==> src/rtl/dmux_fifo16.sv <==
// Two-lane demultiplexing FIFO: each accepted word goes to lane A (sel=0) or lane B (sel=1).
// Each lane is a DEPTH-entry circular buffer with a valid/ready pop interface and an occupancy count.
module dmux_fifo16 #(
  parameter int WIDTH = 16,
  parameter int DEPTH = 4
) (
  input  logic                     clock,
  input  logic                     reset,
  input  logic [WIDTH-1:0]         in,
  input  logic                     sel,
  input  logic                     in_valid,
  output logic                     in_ready,
  output logic [WIDTH-1:0]         a,
  output logic                     a_valid,
  input  logic                     a_ready,
  output logic [WIDTH-1:0]         b,
  output logic                     b_valid,
  input  logic                     b_ready,
  output logic [$clog2(DEPTH):0]   a_count,
  output logic [$clog2(DEPTH):0]   b_count
);

  localparam int PW = $clog2(DEPTH);
  localparam int CW = PW + 1;
  localparam logic [CW-1:0] FULL = CW'(DEPTH);

  // Lane index 0 is lane A, index 1 is lane B.
  logic [WIDTH-1:0] mem    [2][DEPTH];
  logic [PW-1:0]    wr_ptr [2];
  logic [PW-1:0]    rd_ptr [2];
  logic [CW-1:0]    count  [2];

  logic [1:0] nonempty;
  logic [1:0] full;
  logic [1:0] push;
  logic [1:0] pop;
  logic [1:0] pop_req;

  assign pop_req = {b_ready, a_ready};

  always_comb begin
    nonempty = '0;
    full     = '0;
    push     = '0;
    pop      = '0;
    for (int i = 0; i < 2; i++) begin
      nonempty[i] = (count[i] != '0);
      full[i]     = (count[i] == FULL);
      pop[i]      = nonempty[i] & pop_req[i];
    end
    // in_ready only looks at the selected lane's occupancy, never at same-cycle pops.
    in_ready = sel ? ~full[1] : ~full[0];
    push[0]  = in_valid & in_ready & ~sel;
    push[1]  = in_valid & in_ready &  sel;
  end

  // Pointers wrap naturally because DEPTH is a power of two.
  always_ff @(posedge clock) begin
    if (reset) begin
      for (int i = 0; i < 2; i++) begin
        wr_ptr[i] <= '0;
        rd_ptr[i] <= '0;
        count[i]  <= '0;
      end
    end else begin
      for (int i = 0; i < 2; i++) begin
        if (push[i]) wr_ptr[i] <= wr_ptr[i] + PW'(1);
        if (pop[i])  rd_ptr[i] <= rd_ptr[i] + PW'(1);
        case ({push[i], pop[i]})
          2'b10:   count[i] <= count[i] + CW'(1);
          2'b01:   count[i] <= count[i] - CW'(1);
          default: count[i] <= count[i];
        endcase
      end
    end
  end

  // Storage is not reset; a reset simply abandons the contents via the pointers.
  always_ff @(posedge clock) begin
    for (int i = 0; i < 2; i++) begin
      if (push[i] && !reset) mem[i][wr_ptr[i]] <= in;
    end
  end

  always_comb begin
    a = '0;
    b = '0;
    if (nonempty[0]) a = mem[0][rd_ptr[0]];
    if (nonempty[1]) b = mem[1][rd_ptr[1]];
  end

  assign a_valid = nonempty[0];
  assign b_valid = nonempty[1];
  assign a_count = count[0];
  assign b_count = count[1];

endmodule

==> config.mk <==
export PLATFORM = asap7
export DESIGN_NAME = dmux_fifo16
export DESIGN_NICKNAME = d
export VERILOG_FILES = /design/src/rtl/dmux_fifo16.sv
export SDC_FILE = /design/constraint.sdc
export NUM_CORES = 1
export LEC_CHECK = 0
export BUFFER_PORTS_ARGS = -buffer_cell BUFx2_ASAP7_75t_R
export CORE_MARGIN = 1.2
export CORE_UTILIZATION = 45
export CORNER = TC
export CTS_CLUSTER_SIZE = 16
export DETAILED_ROUTE_END_ITERATION = 6
export PLACE_DENSITY = 0.74
export SLEW_MARGIN = 0
export SYNTH_ARGS = -nofsm -noshare
export SYNTH_HDL_FRONTEND = slang
export SYNTH_SLANG_ARGS = --single-unit
export TNS_END_PERCENT = 50
==> constraint.sdc <==
# times in ps, capacitances in fF
create_clock -name clock -period 275 [get_ports clock]
set_input_delay 0 -clock clock [delete_from_list [all_inputs] [get_ports clock]]
set_output_delay 0 -clock clock [all_outputs]
set_load 5 [all_outputs]
==> metrics.yaml, run 1 <==
p_sw_mw: 0.6473
die_h_microns: 17.73
viasPerCell: 7.499
yosysWarningCount: 1
p_leak_nw: 134.5
die_x_microns: 17.73
end_kind: "primary output"
path_clk_slew_ps: 16
setup_viol: 32
via_count: 8474
firstDrtPassIters: 4
final_max_slew_viol_count: 0
cts.sinks: 142
place_congestion: 0.5495
finalWorstSetupSlack_ps: -24.80
final_antenna_net_count: 0
power.clock.fraction: 0.294
cp_max_fo: 8
final_util: 0.5647
power_density_mw_per_mm2: 16930
dpl.hpwl_mm: 1.427
swShare: 0.2931
antenna_cells: 0
grt_usage: 0.09201
dpl_cell_area_sq_um: 110.6
violations: "setup timing"
clock_path_buffers: 2
worstReg2RegStart: "count[1][0]"
grt_pass1_vias: 7688
yosys.area.top_type: "DFFHQNx1"
final_cell_mix: "INVx1, DFFHQNx1, OA21x2"
synth.net_count: 888
h-tree-depth: 4
cts_tree: "built"
cp.required_ps: 275
core-area_sq_um: 231.1
synth_top_area_frac: 0.3914
port_buffers: 62
seqCellArea_sq_um: 41.45
gr-total-overflow: 0
num-fill-cells: 1103
nNetsFinal: 1028
clock_latency_ps: 85
seq_power_share: 0.413
drc: 0
setup.worst_path.start: "rd_ptr[0][2]"
hold_viol_final: 0
outcome: "complete, but fails checks"
timing.fmax_mhz: 3336
rsz0062_at_grt: "yes"
worst_setup_path_start_kind: "flop"
yosys.cell_types.count: 33
hold_path_class: "input port to flop"
crit_type: "flop to primary output"
pin_count: 63
tightest_slew_ps: 118.3
ys_seq_area_frac: 0.3914
maxSlewHeadroom: 0.6302
timing.final.crit_share: 1.090
numCtsBuffers: 17
pwr-share-comb: 0.293
drt_iter0_drc: 170
clock_skew_ps: 5.069
row_count: 56
start_util: 0.4578
fp.dieArea_sq_um: 314.4
ir_drop_uv: 6637
period_needed_ps: 299.8
syn_area_sq_um: 105.8
wl_mm: 2.440
syn_area_per_cell_sq_um: 0.1222
cts.root.buffer_cell: "BUFx4"
yosys-top-cells-area: "DFFHQNx1, OA21x2, OR4x1, OA211x2, INVx1"
post_drt_wl_per_cell_microns: 2.159
grt_max_degree: 67
syn2layout_area_growth_pct: 23.33
syn_inst: 866
drv_cap: 0
min_from: "in_valid"
final_common_cell: "INVx1"
intPower_mw: 1.561
synth_seq_cells: 142
finish.instance_area_sq_um: 130.5
grt_pass1_wl_mm: 3.820
multi_input_area_sq_um: 52.43
layout-drive-gt1-share: 0.4666
cp_data_arrival_time_ps: 300
==> state kept, by name, summed over array words and instances, names as in the netlist <==
| register | count |
|---|---|
| count | 6 |
| mem | 128 |
| rd_ptr | 4 |
| wr_ptr | 4 |
==> worst max-delay path: stages (launching register included) <==
cell and delay [ps]:
DFFHQNx2 60, BUFx6f 28, BUFx12f 26, NAND2x1 10
OA211x2 39, OA21x2 26, BUFx6f 19
==> metal layers <==
metal | GRT usage | wire length (microns) | part of all wire
M7 | 0 | 0 | 0
M2 | 0.2143 | 952 | 0.39
M6 | 0 | 0 | 0
M5 | 0.02096 | 46 | 0.019
M4 | 0.02564 | 251 | 0.10
M3 | 0.1857 | 1190 | 0.49
==> cell usage after synthesis (all sizes together) <==
cell type,instances
NOR2,6
OR4,85
AOI22,1
BUF,80
OA21,114
NAND2,70
AO33,1
OA31,1
NOR3,4
OR2,4
OA211,69
AO21,54
AOI21,4
DFFHQN,142
XNOR2,4
AND2,11
AO31,1
NAND3,2
INV,146
AND4,50
OAI21,3
XOR2,2
OR3,4
AND3,8
==> power by group through the flow <==
stage	sequential [mW]	clock [mW]	combinational (mW)
after floorplan	0.919	0	0.460
after global placement	0.926	0	0.528
after detailed placement	0.927	0	0.532
after CTS	0.908	0.650	0.619
after global routing	0.918	0.672	0.675
final	0.913	0.649	0.647
==> logic make-up (layout without fill, tap and decap cells) <==
kind of cell | after synthesis | after routing | share of synthesized area
xor+xnor | 6 | 6 | 0.009096
simple gates | 244 | 244 | 0.2263
compound gates | 248 | 249 | 0.2468
buf+inv | 226 | 377 | 0.1264
flops | 142 | 142 | 0.3914
==> path summary, 6_finish.rpt <==
kind | end | slack [ps] | cells past startpoint
max | b[3] | -25 | 6
min | wr_ptr[0][3] | 8 | 5
max reg2reg | mem[0][32] | 4 | 6
min reg2reg | mem[0][100] | 65 | 2
==> area by class of cell <==
type / count / share of cell area
multi-input cells: 499 / 0.4018
clock inverters: 10 / 0.01162
flip-flops and latches: 142 / 0.3177
repair buffers: 200 / 0.1593
clock buffers: 21 / 0.03498
inverters: 146 / 0.04950
well taps: 112 / 0.02503
==> repair_timing <==
action / 4_1_cts / 5_1_grt
gates resized for setup: 121 / 37
hold endpoints to repair: 142 / 0
pin swaps: 16 / 27
cloned: 9 / 3
setup buffers: 3 / 4
endpoints found under the setup margin: 35 / 74
hold buffers: 82 / 0
==> stage by stage <==
stage	total power [mW]	hold slack (ps)	cells	setup TNS (ps)	setup slack, ps
finish	2.209	7.649	1130	-629.5	-24.80
global route	2.265	6.569	1130	-952.6	-34.74
CTS	2.178	5.275	1123	-568.9	-22.46
detailed placement	1.459	28.29	998	0	13.72
global placement	1.455	28.83	998	0	16.93
floorplan	1.378	19.46	866	0	10.75
Power figures use the tool's default switching activity.
==> inputs of run 2 (changes only) <==
Settings changed: CORE_UTILIZATION 45 to 35, PLACE_DENSITY 0.74 to 0.62.
Clock period 275 ps to 330 ps, I/O delays scaled along.
==> metrics.yaml, run 2 (synthesis results as in run 1) <==
end_kind: "primary output"
cts_tree: "built"
cp_max_fo: 36
ir_drop_uv: 3887
post_drt_wl_per_cell_microns: 2.180
worstPathCellList: "BUFx6f > NAND2x1 > OA211x2 > OA21x2 > BUFx2"
nNetsFinal: 1009
final_cell_mix: "INVx1, BUFx2, DFFHQNx1"
min_from: "in_valid"
core-area_sq_um: 294.9
fp.dieArea_sq_um: 391.4
port_buffers: 62
cp_data_arrival_time_ps: 312
drc: 0
max_stage_delay_ps: 72
r2r_end: "mem[0][125]"
final_util: 0.4162
setup.worst_path.start: "rd_ptr[0][2]"
place_congestion: 0.5418
wl_mm: 2.455
grt_max_degree: 67
clock_path_buffers: 2
via_count: 8113
power_density_mw_per_mm2: 13960
hold_viol_final: 0
cts.sinks: 142
viasPerCell: 7.205
reg2reg_depth: 7
outcome: "complete, no violations"
layout-drive-gt1-share: 0.4380
syn2layout_area_growth_pct: 15.99
timing.fmax_mhz: 3208
numCtsBuffers: 17
dpl.hpwl_mm: 1.521
p_leak_nw: 114.1
final_max_slew_viol_count: 0
die_x_microns: 19.79
clock_latency_ps: 84
setup_viol: 0
clock_skew_ps: 4.791
pin_count: 63
grt_pass1_wl_mm: 3.834
h-tree-depth: 4
fin_tns_setup_ps: 0
crit_end: "b[12]"
timing.final.crit_share: 0.9445
drv_cap: 0
largest_reg_flops: 128
die_h_microns: 19.79
worst_path_max_delay_cell: "DFFHQNx2"
period_needed_ps: 311.7
worst_setup_path_start_kind: "flop"
start_util: 0.3588
r2r_setup_slack_ps: 44
antenna_cells: 0
hold_path_class: "input port to flop"
worstReg2RegStart: "count[1][0]"
drt_iter0_drc: 212
grt_pass1_vias: 7298
path_clk_slew_ps: 16
rsz0062_at_grt: "no"
maxSlewHeadroom: 0.5791
crit_type: "flop to primary output"
row_count: 63
final_antenna_net_count: 0
tightest_slew_ps: 134.7
cp.required_ps: 330
final_common_cell: "INVx1"
cts.root.buffer_cell: "BUFx4"
firstDrtPassIters: 4
grt_usage: 0.07633
gr-total-overflow: 0
[run 2: final cells by class]
cell class | instances | area, sq um
repair buffers | 182 | 14.29
flip-flops and latches | 142 | 41.45
clock buffers | 21 | 3.791
fillers | 1487 | 172.1
well taps | 126 | 3.674
multi-input cells | 498 | 51.02
inverters | 146 | 6.444
clock inverters | 11 | 2.041
[run 2: metrics by stage]
| step | worst slack [ps] | cells | hold slack (ps) | power, mW | cell area (sq um) |
|---|---|---|---|---|---|
| finish | 18.32 | 1126 | 6.388 | 1.713 | 122.7 |
| global placement | 53.51 | 1007 | 29.95 | 1.219 | 110.3 |
| global route | 7.658 | 1126 | 6.832 | 1.763 | 122.7 |
| detailed placement | 52.62 | 1007 | 30.53 | 1.220 | 110.3 |
| floorplan | 65.75 | 866 | 19.46 | 1.149 | 105.8 |
| CTS | 0.3457 | 1123 | 4.253 | 1.716 | 122.4 |
[run 2: worst min path at each step]
| stage | endpoint | slack, ps | depth (start not counted) |
|---|---|---|---|
| finish | count[0][1] | 6 | 5 |
| global route | count[0][1] | 7 | 5 |
| floorplan | mem[0][100] | 19 | 2 |
| global placement | rd_ptr[0][2] | 30 | 2 |
| CTS | count[0][1] | 4 | 5 |
| detailed placement | rd_ptr[0][2] | 31 | 2 |
[run 2: timing repair]
item	in CTS	in global routing
gates resized for setup	1	0
setup endpoints to repair	17	14
hold buffers	80	0
endpoints found under the hold margin	141	0
setup buffers	4	3
[run 2: report_power, final]
part | internal [mW] | switching (mW) | total [mW]
clock | 0.253 | 0.235 | 0.489
combinational | 0.240 | 0.230 | 0.470
sequential | 0.698 | 0.0566 | 0.755
[run 2: per-layer routing]
metal,GRT usage,routed length (microns),part of all wire
M2,0.1914,1049,0.43
M3,0.1458,1136,0.46
M4,0.01697,210,0.086
M5,0.01800,57,0.023
M6,0,0,0
M7,0,0,0
[run 2: worst max-delay path: cells and delay by family (launching register included)]
family,cells,cell delay [ps]
flip-flops,1,72
buffers and inverters,2,65
AO/OA/AOI/OAI,2,52
AND/OR/NAND/NOR,1,24
==> inputs of run 3 (changes only) <==
Settings changed: ABC_AREA set to 1.
==> metrics.yaml, run 3 <==
min_to: "wr_ptr[0][0]"
synth_seq_cells: 142
r2r_end: "mem[0][8]"
ys_seq_area_frac: 0.4160
syn_area_sq_um: 99.54
numCtsBuffers: 17
h-tree-depth: 4
power_density_mw_per_mm2: 19990
outcome: "complete, no violations"
worst_path_max_delay_cell: "DFFHQNx1"
viasPerCell: 6.706
p_sw_mw: 0.8122
die_x_microns: 19.26
min_from: "in_valid"
r2r_setup_slack_ps: 23
finish.instance_area_sq_um: 115.5
path_clk_slew_ps: 16
yosys.cell_types.count: 28
drv_cap: 0
clock_path_buffers: 2
clock_skew_ps: 5.233
setup_viol: 0
end_kind: "primary output"
yosysWarningCount: 1
wl_mm: 1.984
final_util: 0.4176
timing.fmax_mhz: 3183
cts.root.buffer_cell: "BUFx4"
fp.dieArea_sq_um: 371.1
maxSlewHeadroom: 0.5864
reg2reg_depth: 9
cp_max_fo: 10
syn2layout_area_growth_pct: 16.04
hold_ws_ps: 3.728
worstReg2RegStart: "count[0][0]"
grt_pass1_vias: 6234
drt_iter0_drc: 100
instances_no_fill: 1008
synth.net_count: 773
grt_max_degree: 34
grt_usage: 0.06690
syn_inst: 751
port_buffers: 62
dp_cells: 894
cts_setup_buffers: 0
async_flop_share: 0
die_h_microns: 19.26
post_drt_wl_per_cell_microns: 1.968
p_leak_nw: 103.8
largest_reg_flops: 128
dpl_cell_area_sq_um: 103.8
pre_cts_ws_ps: 27.24
fin_tns_setup_ps: 0
worst_setup_path_start_kind: "flop"
drc: 0
tightest_slew_ps: 132.4
layout-drive-gt1-share: 0.3499
p_total_mw: 2.309
synth_most_common_cell: "AO21x1"
place_congestion: 0.5335
nNetsFinal: 895
row_count: 61
final_cell_mix: "AO21x1, BUFx2, DFFHQNx1"
hold_path_class: "input port to flop"
cts.sinks: 142
swShare: 0.3517
finalWorstSetupSlack_ps: 15.81
final_antenna_net_count: 0
period_needed_ps: 314.2
ys_top_cells_by_count: "AO21x1, DFFHQNx1, NOR2x1"
grt_pass1_wl_mm: 3.181
ys.flop_type: "DFFHQNx1"
cts_tree: "built"
cp_data_arrival_time_ps: 314
seq_power_share: 0.371
critPathBufInv: 3
firstDrtPassIters: 4
syn_area_per_cell_sq_um: 0.1325
worstPathCellList: "BUFx3 > NAND2x1 > NOR2x2 > BUFx6f > AOI21x1 > BUFx2"
cp.required_ps: 330
crit_type: "flop to primary output"
worstHoldPathCells: 7
rsz0062_at_grt: "no"
dpl.hpwl_mm: 1.267
power.clock.fraction: 0.231
ir_drop_uv: 4498
pin_count: 63
pwr-share-comb: 0.398
gr-total-overflow: 0
yosys-top-cells-area: "DFFHQNx1, AO21x1, NOR2x1, NAND2x1, AOI21x1"
cpLargestDelayFamily: "buffers and inverters"
final_common_cell: "AO21x1"
synth_top_area_frac: 0.4160
intPower_mw: 1.497
antenna_cells: 0
via_count: 6760
core-area_sq_um: 276.6
clock_latency_ps: 83
final_max_slew_viol_count: 0
max_stage_delay_ps: 56
hold_viol_final: 0
start_util: 0.3599
yosys.area.top_type: "DFFHQNx1"
timing.final.crit_share: 0.9521
## run 3: cell count changes in the layout (fill, tap and decap cells not counted), moves of 10 or more
cell	before	now
INVx1	144	23
AOI21x1	4	49
OAI21x1	3	25
AND4x1	50	0
BUFx3	32	16
AO21x2	10	0
NOR2x2	0	17
OA21x2	114	54
NOR2x1	6	83
OA211x2	69	1
AO21x1	44	166
OR4x1	85	0
## run 3: kinds of logic (layout without fill, tap and decap cells)
| group | after synthesis | after routing | synth area share |
|---|---|---|---|
| xor gates and xnor gates | 4 | 4 | 0.006445 |
| AOI/OAI and AO/OA | 299 | 299 | 0.2953 |
| and+or+nand+nor | 212 | 212 | 0.2027 |
| DFF | 142 | 142 | 0.4160 |
| buffers and inverters | 94 | 229 | 0.07954 |
## run 3: metal layers
layer	part of all wire	GRT usage	up-vias	routed length, microns
M1	-	-	2730	-
M2	0.45	0.1648	3714	894
M3	0.46	0.1266	276	910
M4	0.072	0.02016	40	142
M5	0.019	0.01605	0	37
M6	0	0	0	0
M7	0	0	-	0
## run 3: area by class of cell
type / instances / area (sq um)
well taps: 122 / 3.558
multi-input cells: 515 / 50.27
fillers: 1364 / 161.1
clock inverters: 10 / 0.8602
flip-flops and latches: 142 / 41.41
repair buffers: 171 / 13.50
inverters: 26 / 1.181
clock buffers: 22 / 4.724
## run 3: repair_timing
| action | in CTS | in global routing |
|---|---|---|
| resized for setup | 1 | 3 |
| endpoints found under the setup margin | 9 | 12 |
| endpoints found under the hold margin | 142 | 0 |
| hold buffers | 82 | 0 |
## run 3: worst min-delay path, cell delays in order
cell	delay, ps
BUFx2	15
BUFx2	20
INVx1	9
AOI211x1	11
NAND2x1	12
NOR2x1	14
AO21x1	20
## run 3: worst max-delay path by stage
stage / depth (start not counted) / slack [ps] / from / endpoint
floorplan: 8 / 40 / count[1][0] / mem[0][64]
global placement: 7 / 30 / count[1][0] / mem[0][79]
detailed placement: 7 / 27 / count[1][0] / mem[0][65]
CTS: 6 / 2 / rd_ptr[0][3] / b[11]
global route: 6 / 0.5 / count[0][1] / a[13]
finish: 6 / 16 / count[0][1] / a[6]
## run 3: power groups by stage
stage	registers (mW)	clock network, mW	logic, mW
floorplan	0.869	0	0.744
global route	0.866	0.555	0.968
global placement	0.875	0	0.908
CTS	0.858	0.537	0.931
detailed placement	0.874	0	0.911
finish	0.857	0.532	0.920
